$ cat src/rtl/store_buffer_if.sv
// Core/dmem side signals of the posted-write store buffer.
// slave: the buffer itself; master: the core and dmem that surround it.
interface store_buffer_if #(
    parameter int AW    = 32,
    parameter int DW    = 32,
    parameter int DEPTH = 4
);
    logic                       st_valid;
    logic [AW-1:0]              st_addr;
    logic [DW-1:0]              st_data;
    logic [DW/8-1:0]            st_be;
    logic                       st_ready;
    logic                       ld_valid;
    logic [AW-1:0]              ld_addr;
    logic                       ld_stall;
    logic                       ld_fwd_valid;
    logic [DW-1:0]              ld_fwd_data;
    logic                       mem_we;
    logic [AW-1:0]              mem_addr;
    logic [DW-1:0]              mem_wd;
    logic [DW/8-1:0]            mem_be;
    logic                       mem_ready;
    logic [$clog2(DEPTH):0]     count;

    modport slave (
        input  st_valid, st_addr, st_data, st_be, ld_valid, ld_addr, mem_ready,
        output st_ready, ld_stall, ld_fwd_valid, ld_fwd_data,
               mem_we, mem_addr, mem_wd, mem_be, count
    );
    modport master (
        output st_valid, st_addr, st_data, st_be, ld_valid, ld_addr, mem_ready,
        input  st_ready, ld_stall, ld_fwd_valid, ld_fwd_data,
               mem_we, mem_addr, mem_wd, mem_be, count
    );
endinterface

$ cat src/rtl/store_buffer.sv
// Posted-write FIFO between the memory stage and dmem, with load hazard detection.
// Define STB_FWD_EN to forward full-word stores to matching loads instead of stalling.
module store_buffer #(
    parameter int DEPTH = 4,
    parameter int AW    = 32,
    parameter int DW    = 32
) (
    input  logic           clk,
    input  logic           reset,
    store_buffer_if.slave  sb
);
    localparam int PW = $clog2(DEPTH);
    localparam int CW = PW + 1;

    typedef struct packed {
        logic [AW-1:0]   addr;
        logic [DW-1:0]   data;
        logic [DW/8-1:0] be;
    } entry_t;

    entry_t          r_mem [DEPTH];
    logic [PW-1:0]   r_wr_ptr;
    logic [PW-1:0]   r_rd_ptr;
    logic [CW-1:0]   r_count;

    logic            w_full;
    logic            w_empty;
    logic            w_push;
    logic            w_pop;
    logic            w_match;
    entry_t          w_head;
    logic            w_unused;

    assign w_full  = (r_count == CW'(DEPTH));
    assign w_empty = (r_count == '0);
    assign w_push  = sb.st_valid && !w_full;
    assign w_pop   = !w_empty && sb.mem_ready;
    assign w_head  = r_mem[r_rd_ptr];

    assign sb.st_ready = !w_full;
    assign sb.count    = r_count;
    assign sb.mem_we   = !w_empty;
    assign sb.mem_addr = w_empty ? '0 : w_head.addr;
    assign sb.mem_wd   = w_empty ? '0 : w_head.data;
    assign sb.mem_be   = w_empty ? '0 : w_head.be;

    // Word-granular hazard check: the low two address bits never participate.
    assign w_unused = &{1'b0, sb.ld_addr[1:0]};

    always_ff @(posedge clk or negedge reset) begin
        if (!reset) begin
            r_wr_ptr <= '0;
            r_rd_ptr <= '0;
            r_count  <= '0;
        end else begin
            if (w_push) r_wr_ptr <= r_wr_ptr + PW'(1);
            if (w_pop)  r_rd_ptr <= r_rd_ptr + PW'(1);
            case ({w_push, w_pop})
                2'b10:   r_count <= r_count + CW'(1);
                2'b01:   r_count <= r_count - CW'(1);
                default: r_count <= r_count;
            endcase
        end
    end

    // Entry contents are don't-care outside the occupied window, so no reset.
    always_ff @(posedge clk) begin
        if (w_push) r_mem[r_wr_ptr] <= '{addr: sb.st_addr, data: sb.st_data, be: sb.st_be};
    end

`ifdef STB_FWD_EN
    logic [PW-1:0] w_young;
    logic          w_young_full;

    // Scan oldest to youngest so the last hit is the youngest matching store.
    always_comb begin
        w_match = 1'b0;
        w_young = '0;
        for (int k = 0; k < DEPTH; k++) begin
            if ((CW'(k) < r_count) &&
                (r_mem[r_rd_ptr + PW'(k)].addr[AW-1:2] == sb.ld_addr[AW-1:2])) begin
                w_match = 1'b1;
                w_young = r_rd_ptr + PW'(k);
            end
        end
    end

    assign w_young_full    = &r_mem[w_young].be;
    assign sb.ld_stall     = sb.ld_valid && w_match && !w_young_full;
    assign sb.ld_fwd_valid = sb.ld_valid && w_match && w_young_full;
    assign sb.ld_fwd_data  = sb.ld_fwd_valid ? r_mem[w_young].data : '0;
`else
    always_comb begin
        w_match = 1'b0;
        for (int k = 0; k < DEPTH; k++) begin
            if ((CW'(k) < r_count) &&
                (r_mem[r_rd_ptr + PW'(k)].addr[AW-1:2] == sb.ld_addr[AW-1:2]))
                w_match = 1'b1;
        end
    end

    assign sb.ld_stall     = sb.ld_valid && w_match;
    assign sb.ld_fwd_valid = 1'b0;
    assign sb.ld_fwd_data  = '0;
`endif
endmodule

$ cat src/flat_wrapper.sv
// flat-port wrapper written by rule: the top's interface ports become plain ports
module store_buffer_flat 
#(
    parameter int DEPTH = 4,
    parameter int AW    = 32,
    parameter int DW    = 32
)
  (clk, reset, sb_st_valid, sb_st_addr, sb_st_data, sb_st_be, sb_ld_valid, sb_ld_addr, sb_mem_ready, sb_st_ready, sb_ld_stall, sb_ld_fwd_valid, sb_ld_fwd_data, sb_mem_we, sb_mem_addr, sb_mem_wd, sb_mem_be, sb_count);
  store_buffer_if #(.AW(AW), .DW(DW), .DEPTH(DEPTH)) sb_i ();
  input  logic clk;
  input  logic reset;
  input wire logic [$bits(sb_i.st_valid)-1:0] sb_st_valid;
  input wire logic [$bits(sb_i.st_addr)-1:0] sb_st_addr;
  input wire logic [$bits(sb_i.st_data)-1:0] sb_st_data;
  input wire logic [$bits(sb_i.st_be)-1:0] sb_st_be;
  input wire logic [$bits(sb_i.ld_valid)-1:0] sb_ld_valid;
  input wire logic [$bits(sb_i.ld_addr)-1:0] sb_ld_addr;
  input wire logic [$bits(sb_i.mem_ready)-1:0] sb_mem_ready;
  output wire logic [$bits(sb_i.st_ready)-1:0] sb_st_ready;
  output wire logic [$bits(sb_i.ld_stall)-1:0] sb_ld_stall;
  output wire logic [$bits(sb_i.ld_fwd_valid)-1:0] sb_ld_fwd_valid;
  output wire logic [$bits(sb_i.ld_fwd_data)-1:0] sb_ld_fwd_data;
  output wire logic [$bits(sb_i.mem_we)-1:0] sb_mem_we;
  output wire logic [$bits(sb_i.mem_addr)-1:0] sb_mem_addr;
  output wire logic [$bits(sb_i.mem_wd)-1:0] sb_mem_wd;
  output wire logic [$bits(sb_i.mem_be)-1:0] sb_mem_be;
  output wire logic [$bits(sb_i.count)-1:0] sb_count;
  assign sb_i.st_valid = sb_st_valid;
  assign sb_i.st_addr = sb_st_addr;
  assign sb_i.st_data = sb_st_data;
  assign sb_i.st_be = sb_st_be;
  assign sb_i.ld_valid = sb_ld_valid;
  assign sb_i.ld_addr = sb_ld_addr;
  assign sb_i.mem_ready = sb_mem_ready;
  assign sb_st_ready = sb_i.st_ready;
  assign sb_ld_stall = sb_i.ld_stall;
  assign sb_ld_fwd_valid = sb_i.ld_fwd_valid;
  assign sb_ld_fwd_data = sb_i.ld_fwd_data;
  assign sb_mem_we = sb_i.mem_we;
  assign sb_mem_addr = sb_i.mem_addr;
  assign sb_mem_wd = sb_i.mem_wd;
  assign sb_mem_be = sb_i.mem_be;
  assign sb_count = sb_i.count;
  store_buffer #(.DEPTH(DEPTH), .AW(AW), .DW(DW)) u_core (.clk(clk), .reset(reset), .sb(sb_i));
endmodule
$ cat config.mk
export PLATFORM = ihp-sg13g2
export DESIGN_NAME = store_buffer_flat
export DESIGN_NICKNAME = d
export VERILOG_FILES = /design/src/rtl/store_buffer_if.sv /design/src/rtl/store_buffer.sv /design/src/flat_wrapper.sv
export SDC_FILE = /design/constraint.sdc
export NUM_CORES = 1
export LEC_CHECK = 0
export BUFFER_PORTS_ARGS = -buffer_cell sg13g2_buf_4
export CORE_MARGIN = 24
export CORE_UTILIZATION = 25
export CTS_BUF_LIST = sg13g2_buf_16
export DETAILED_ROUTE_END_ITERATION = 12
export GPL_ROUTABILITY_DRIVEN = 0
export GPL_TIMING_DRIVEN = 1
export PLACE_DENSITY = 0.4
export SLEW_MARGIN = 10
export SYNTH_ARGS = -nofsm -noshare
export SYNTH_HDL_FRONTEND = slang
export SYNTH_SLANG_ARGS = --single-unit
$ cat constraint.sdc
create_clock -name clk -period 2.15 [get_ports clk]
set_clock_uncertainty 0.05 [all_clocks]
set_input_delay 0.43 -clock clk [delete_from_list [all_inputs] [get_ports clk]]
set_output_delay 0.43 -clock clk [all_outputs]
set_load 0.02 [all_outputs]
# Yosys cells after proc, flatten, opt, wreduce, memory -nomap -nowiden
# Memory sizes are Yosys's and may differ from the RTL's.
# Cells that the tools add are included.
dict set report op_classes {
  magnitude_cmp 4
  addsub 6
  eq_ne 7
  reduce_logical 11
  muxes 10
}
# op count
set ops {}
lappend ops {{equality test 30 bit} 4}
lappend ops {{two-way mux 32 bit} 2}
lappend ops {{logical AND 1 bit} 7}
lappend ops {{< comparator 1 x 3 -> 1 bit, first input constant} 2}
lappend ops {{< comparator 2 x 3 -> 1 bit, first input constant} 2}
lappend ops {{two-way mux 1 bit} 6}
lappend ops {{case mux 3 bit (2 select lines)} 1}
lappend ops {{adder 2 x 1 -> 2 bit, second input constant} 2}
lappend ops {{adder 2 bit, second input constant} 2}
lappend ops {{two-way mux 4 bit} 1}
lappend ops {{adder 3 x 1 -> 3 bit, second input constant} 1}
lappend ops {{equality test 3 bit, second input constant} 1}
lappend ops {{logical NOT 3 bit} 1}
lappend ops {{subtractor 3 x 1 -> 3 bit, second input constant} 1}
lappend ops {{equality test 2 x 1 -> 1 bit, second input constant} 1}
lappend ops {{equality test 2 bit, second input constant} 1}
lappend ops {{logical NOT 1 bit} 2}
lappend ops {{nonzero test 2 bit} 1}
dict set report totals {
  ramBits 272
  register_bits 7
  in_bits 105
  wordCells 42
  output_inout_bits 107
  n_memories 1
}
# name words width read_ports rd_ports_with_merged_regs wr line_no
set memory_table {}
lappend memory_table {u_core.r_mem 4 68 4 0 1 store_buffer.sv:21} ;# entry_t r_mem [DEPTH];

# Logic depth before layout (Yosys ltp)
# Gate-level depths: netlist (run 1).
# An unclocked memory read counts as a cell.
dict set report depth {
  word_depth 8
  mapped_depth 11
  mapped_depth_nobuf 8
}

# Worst setup path before layout (run 1)
# Ideal clock, no wire load.
dict set report synth_timing {
  kind {input to output}
  startpoint {in sb_ld_addr[10]}
  endpoint {out sb_ld_stall}
  path_stages 9
  path_buffers 1
  arrival_ns 1.372
  slack_ns 0.298
  cell_sequence {buf_1 > inv_1 > and2_1 > a221oi_1 > nand4_1 > a221oi_1 > and3_1 > a22oi_1 > a21oi_2}
}
dict set report synth_between {
  elab_chain_cells 7
}
# element line_no
set synth_lines {}
lappend synth_lines {{start, declared} flat_wrapper.sv:17} ;# input wire logic [$bits(sb_i.ld_addr)-1:0] sb_ld_addr;
lappend synth_lines {{equality test 30 bit} store_buffer.sv:97} ;# (r_mem[r_rd_ptr + PW'(k)].addr[AW-1:2] == sb.ld_addr[AW-1:2]))
lappend synth_lines {{logical AND 1 bit} store_buffer.sv:96} ;# if ((CW'(k) < r_count) &&
lappend synth_lines {{two-way mux 1 bit (3 in a row)} store_buffer.sv:96}
lappend synth_lines {{two-way mux 1 bit *} store_buffer.sv:96}
lappend synth_lines {{logical AND 1 bit *} store_buffer.sv:102} ;# assign sb.ld_stall = sb.ld_valid && w_match;
lappend synth_lines {{end, declared} flat_wrapper.sv:20} ;# output wire logic [$bits(sb_i.ld_stall)-1:0] sb_ld_stall;
# Mark *: on every way between the ends. The rest lies on a longest branch, timed or not.

# Worst setup path after layout (run 1)
dict set report layout_timing {
  startpoint {reg u_core.r_rd_ptr[1]}
  endpoint {out sb_ld_stall}
}
dict set report layout_between {
  elab_chain_cells 8
}
# element line_no
set layout_lines {}
lappend layout_lines {{start, declared} store_buffer.sv:23} ;# logic [PW-1:0] r_rd_ptr;
lappend layout_lines {{start signal, assigned} store_buffer.sv:57} ;# if (w_pop) r_rd_ptr <= r_rd_ptr + PW'(1);
lappend layout_lines {{adder 2 x 1 -> 2 bit or memory (4 x 68 bit) (tied branches)} -}
lappend layout_lines {{memory (4 x 68 bit) *} -}
lappend layout_lines {{equality test 30 bit or logical AND 1 bit (tied branches)} {store_buffer.sv:97, store_buffer.sv:96}}
lappend layout_lines {{logical AND 1 bit or two-way mux 1 bit (tied branches)} store_buffer.sv:96}
lappend layout_lines {{two-way mux 1 bit (2 in a row)} store_buffer.sv:96}
lappend layout_lines {{two-way mux 1 bit *} store_buffer.sv:96}
lappend layout_lines {{logical AND 1 bit *} store_buffer.sv:102}
# Marked as above.

==> results of run 1 <==
[worst max-delay path, stage by stage (launching register included)]
cell and delay, ns:
dfrbpq_2 0.21, buf_8 0.11, buf_16 0.08, buf_16 0.06, mux2_1 0.16, xnor2_1 0.16, nand3_1 0.11, o21ai_1 0.08
nand4_1 0.12, buf_2 0.12, nor4_2 0.13, a22oi_1 0.17, a21oi_2 0.14, buf_8 0.11
[cells by family (layout without fill, tap and decap cells)]
| family | count (synthesis) | count (layout) | share of synthesized area |
|---|---|---|---|
| flops | 279 | 279 | 0.450 |
| other cells | 2 | 305 | 0.000478 |
| mux | 466 | 466 | 0.309 |
| xor+xnor | 92 | 92 | 0.0440 |
| compound gates | 105 | 105 | 0.0365 |
| simple gates | 274 | 274 | 0.0843 |
| buf+inv | 199 | 589 | 0.0751 |
[area by class of cell]
cell class,count,area [um2]
Fill cell,7809,81500
Multi-Input combinational cell,937,14400
Sequential cell,279,13700
Timing Repair Buffer,492,5520
Clock buffer,49,2220
Tie cell,305,2210
Inverter,47,270
Clock inverter,1,5.44
[sequential cells by signal, summed over array words and instances (netlist names)]
name and cells:
u_core.r_rd_ptr 2, u_core.r_wr_ptr 2, u_core.r_mem 272, u_core.sb.count 3
[routing by layer]
layer   wire [um]  global-route usage  up-vias
Metal5          0                   0        -
Metal4       1080                   0        0
Metal3      37700               0.113      139
Metal2      41400               0.153     5439
Metal1          -                   -     6364
[report_power, final]
part           internal [mW]  switching (mW)  total [mW]
clock network           3.32            1.70        5.02
logic                   8.30            6.96        15.3
registers               10.6            1.13        11.8
total                   22.3            9.79        32.1
[path summary, 6_finish.rpt]
path | to | slack (ns) | cells after the start
setup / recovery | sb_ld_stall | -0.38 | 13
hold / removal | u_core.r_mem[0][15] | 0.26 | 1
setup reg to reg | u_core.r_mem[0][17] | 0.22 | 9
hold reg to reg | u_core.r_mem[0][15] | 0.26 | 1
max in group asynchronous | u_core.sb.count[0] | 1.71 | 1
min in group asynchronous | u_core.sb.count[1] | 0.32 | 1
[Yosys cell counts (all sizes together)]
cell and instances:
or4 2, nand4 23, nand2b 4, dfrbpq 279, or2 21, nand2 23
a21o 1, a221oi 13, buf 152, o21ai 20, nor4 16, xnor2 76
mux4 46, nor2 61, mux2 420, nand3 11, nand3b 1, a22oi 27
xor2 16, nor2b 49, nor3 22, inv 47, tielo 1, tiehi 1
and2 30, and4 6, and3 5, a21oi 44
[per-stage QoR]
| step | hold slack (ns) | instances |
|---|---|---|
| final | 0.264 | 2110 |
| after CTS | 0.232 | 2108 |
| after global placement | 0.249 | 2051 |
| after global routing | 0.234 | 2110 |
| after detailed placement | 0.259 | 2053 |
| after floorplan | 0.249 | 1720 |
[repair_timing]
item	4_1_cts	5_1_grt
endpoints found under the setup margin	47	33
resized for setup	20	17
pin swaps	9	1
setup buffers	5	2
==> results.yml, run 1 <==
outcome:
  run_status: "complete, but fails checks"
  violations: "negative setup slack"
worst_setup_path:
  crit_path_start: "u_core.r_rd_ptr[1]"
  crit_fanout: 8
  endpoint_kind: "primary output"
  rr_startpoint: "u_core.sb.count[1]"
  start_kind: "register"
  critPathRequiredTime_ns: 1.67
  crit_arrival_ns: 2.05
  worstSetupPathType: "reg -> out"
drt:
  vias_per_cell: 5.66
  wl_um: 80200
  drt_iter0_drc: 519
  drc_errors: 0
  vias: 11900
  post_drt_wl_per_cell_um: 38.0
  postRouteAntennaNets: 0
  first_pass_iters: 5
timing:
  max_clock_freq_ghz: 0.395
  tightest_slew_ns: 0.330
  layout_setup_ws_ns: -0.381
  slew_violations: 0
  min_period_ns: 2.53
  slew_headroom: 0.868
  hold_violations: 0
  rsz0062_at_grt: "yes"
  drv_fanout: 0
  period_share: 1.18
  tns_ns: -0.381
  finalSetupViolCount: 1
yosys:
  syn_area_per_cell_um2: 21.4
  syn_inst: 1417
  syn_area_um2: 30400
  synth_top_area_cell: "dfrbpq_1"
  ys_seq_area_frac: 0.450
  yosys_warnings: 1
  ys_ff_latch: 279
  synth_top_area_frac: 0.450
  yosysUniqueCellTypes: 38
  ys_top_cells_by_area: "dfrbpq_1 45%, mux2_1 24%, mux4_1 5.8%"
grt:
  grt_antenna_before_repair: 0
  grt_usage: 0.0657
  grt_pass1_wl_um: 114000
  grt-ovfl-total: 0
  grt_pass1_vias: 13300
  grt_max_degree: 9
placed_design:
  dpl-instance-area_um2: 35900
  pre_cts_ws_ns: -0.259
  portBuffers: 176
  dp_hpwl_um: 66400
layout:
  syn_to_final_growth_pct: 26.3
  final_area_um2: 38300
  fin_nets: 2211
  diodes: 0
  mostFrequentLayoutCell: "mux2_1"
  final_core_util: 0.320
  final_cell_mix: "408 x mux2_1, 277 x dfrbpq_1, 272 x tiehi, 215 x buf_1, 191 x buf_4"
  drive_gt1_frac: 0.174
floorplan:
  pin_count: 212
  core-area_um2: 120000
  die_area_um2: 157000
  initial_core_util: 0.253
  rows: 91
  fp.dieW_um: 396
  tap_cells: 0
  die_y_um: 396
clocking:
  path_clk_slew_ns: 0.03
  clockBufferDepth: 3
  cts_root_buf: "buf_16"
  clk_latency_ns: 0.27
  cts_made_buffers: 44
  numClockSinks: 279
  htree_levels: 3
  cts-hold-fix-buffers: 0
  cts_tree: "built"
pwr:
  p_per_area_nw_per_um2: 836
  irDropWorstVdd_v: 0.0108
  p_total_mw: 32.1
  power_leakage_nw: 5340
flow_run:
  drv_cap: 0
hold_path:
  hold_start: "u_core.r_mem[0][15]"
  hold_class: "reg -> reg"
No activity file was read; power rests on OpenSTA's default activity.
==> run 2, diff against run 1 <==
--- a/config.mk
+++ b/config.mk
@@ -12,7 +12,6 @@
 export DETAILED_ROUTE_END_ITERATION = 12
 export GPL_ROUTABILITY_DRIVEN = 0
 export GPL_TIMING_DRIVEN = 1
-export PLACE_DENSITY = 0.4
 export SLEW_MARGIN = 10
 export SYNTH_ARGS = -nofsm -noshare
 export SYNTH_HDL_FRONTEND = slang
==> run 2 against run 1 <==
The flow still finishes with violations (negative setup slack). Non-clock buffer count shrank 36. Critical path type unchanged. Largest cell class unchanged. Register-to-register slack better by 0.11 ns. Global-route usage down 0.54 points. Sequential power hardly changed. Power shrank 1.2%. Combinational power fell by 3%. Largest power group unchanged. Critical endpoint unchanged.
==> results.yml, run 2 (synthesized netlist as in run 1, its figures left out) <==
floorplan:
  pin_count: 212
  rows: 91
  fp.dieW_um: 396
  tap_cells: 0
  core-area_um2: 120000
  initial_core_util: 0.253
  die_y_um: 396
  die_area_um2: 157000
worst_setup_path:
  crit_fanout: 7
  rrSetupSlack_ns: 0.33
  slowest_delay_ns: 0.28
  cp_top_family: "compound AO/OA/AOI/OAI gates"
  critPathRequiredTime_ns: 1.67
  crit_path_start: "u_core.r_rd_ptr[1]"
  rr_startpoint: "u_core.sb.count[1]"
  worst-path-buf-inv: 4
  r2r.worst_path.cells: 8
  endpoint_kind: "primary output"
  start_kind: "register"
  slowest_stage: "a221oi_1"
  cp.depth: 11
  r2r_end: "u_core.r_mem[3][9]"
  crit_arrival_ns: 2.08
  cp-endpoint: "sb_ld_stall"
  path_cells: "buf_8, buf_16, mux2_2, inv_2, a221oi_1, nand4_1, a221oi_1, and4_1, a22oi_1, a21oi_2, buf_8"
  worstSetupPathType: "reg -> out"
timing:
  period_share: 1.19
  hold_violations: 0
  layout_setup_ws_ns: -0.409
  min_period_ns: 2.56
  slew_violations: 0
  slew_headroom: 0.878
  max_clock_freq_ghz: 0.391
  tns_ns: -0.409
  tightest_slew_ns: 0.306
  rsz0062_at_grt: "yes"
  finalSetupViolCount: 1
  drv_fanout: 0
clocking:
  clockBufferDepth: 3
  cts-hold-fix-buffers: 0
  cts_root_buf: "buf_16"
  htree_levels: 3
  cts_tree: "built"
  cts_made_buffers: 44
  numClockSinks: 279
  path_clk_slew_ns: 0.02
  clk_latency_ns: 0.28
placed_design:
  dpl-instance-area_um2: 35500
  portBuffers: 176
  dp_hpwl_um: 61000
  dp_cells: 2020
drt:
  wl_um: 73900
  postRouteAntennaNets: 0
  drc_errors: 0
  post_drt_wl_per_cell_um: 35.6
  first_pass_iters: 5
  vias: 12200
  drt_iter0_drc: 680
  vias_per_cell: 5.90
hold_path:
  hold_class: "reg -> reg"
outcome:
  run_status: "complete, but fails checks"
  violations: "negative setup slack"
flow_run:
  drv_cap: 0
grt:
  grt_max_degree: 9
  grt_usage: 0.0603
  grt_pass1_wl_um: 108000
  grt-ovfl-total: 0
  grt_pass1_vias: 13400
  grt_antenna_before_repair: 0
layout:
  syn_to_final_growth_pct: 25.0
  top_register: "u_core.r_mem"
  final_cell_mix: "409 x mux2_1, 278 x dfrbpq_1, 272 x tiehi, 195 x buf_1, 187 x buf_4"
  layoutNonFillerInstCount: 2074
  mostFrequentLayoutCell: "mux2_1"
  diodes: 0
  drive_gt1_frac: 0.168
  fin_nets: 2175
  largest_reg_flops: 272
  final_area_um2: 37900
pwr:
  irDropWorstVdd_v: 0.0174
  p_per_area_nw_per_um2: 835
  p_total_mw: 31.7
  power_leakage_nw: 5390
-- run 2: cell count changes in the layout (fill, tap and decap cells not counted), moves of 2 or more --
cell / before / now
a21oi_1: 38 / 36
a21oi_2: 6 / 8
buf_1: 215 / 195
buf_2: 61 / 52
buf_4: 191 / 187
buf_8: 23 / 21
nor3_1: 19 / 21
nor3_2: 3 / 1
-- run 2: layout make-up --
class	instances	area [um2]
Sequential cell	279	13700
Inverter	47	267
Fill cell	7690	81900
Timing Repair Buffer	456	5140
Clock inverter	1	5.44
Multi-Input combinational cell	937	14400
Tie cell	305	2210
Clock buffer	49	2220
-- run 2: worst min path at each step --
stage	startpoint	to	cells after the start
floorplan	u_core.r_mem[0][0]	u_core.r_mem[0][0]	1
global placement	u_core.r_wr_ptr[0]	u_core.r_wr_ptr[0]	1
detailed placement	u_core.r_mem[2][17]	u_core.r_mem[2][17]	1
CTS	sb_st_data[5]	u_core.r_mem[2][9]	2
global route	sb_st_data[21]	u_core.r_mem[3][25]	2
finish	u_core.r_mem[2][15]	u_core.r_mem[2][15]	1
-- run 2: stage by stage --
| step | hold slack, ns | util | worst slack (ns) |
|---|---|---|---|
| after global placement | 0.247 | 0.297 | -0.158 |
| after CTS | 0.240 | 0.316 | -0.469 |
| after floorplan | 0.249 | - | 0.298 |
| after detailed placement | 0.260 | 0.297 | -0.191 |
| after global routing | 0.232 | 0.316 | -0.573 |
| final | 0.264 | 0.316 | -0.409 |
-- run 2: layer usage --
| metal | global-route usage | vias to the layer above | wire length [um] |
|---|---|---|---|
| Metal1 | - | 6283 | - |
| Metal2 | 0.138 | 5641 | 36600 |
| Metal3 | 0.105 | 304 | 34900 |
| Metal4 | 0.00150 | 10 | 2310 |
| Metal5 | 0.000128 | - | 129 |
-- run 2: repair_timing --
action / 4_1_cts / 5_1_grt
endpoints found under the setup margin: 33 / 28
setup buffers: 2 / 2
resized for setup: 16 / 10
cloned: 0 / 0
pin swaps: 6 / 14
-- run 2: worst register-to-register path, delay by kind of cell (launching register included) --
family	cells	stage delay, ns
buf+inv	3	0.69
flops	1	0.23
mux	1	0.22
simple gates	4	0.50
-- run 2: report_power, final --
| part | switching [mW] | total (mW) | internal, mW |
|---|---|---|---|
| Clock | 1.66 | 4.98 | 3.31 |
| Sequential | 1.17 | 11.8 | 10.6 |
| Combinational | 6.78 | 14.9 | 8.11 |
| Total | 9.61 | 31.7 | 22.1 |
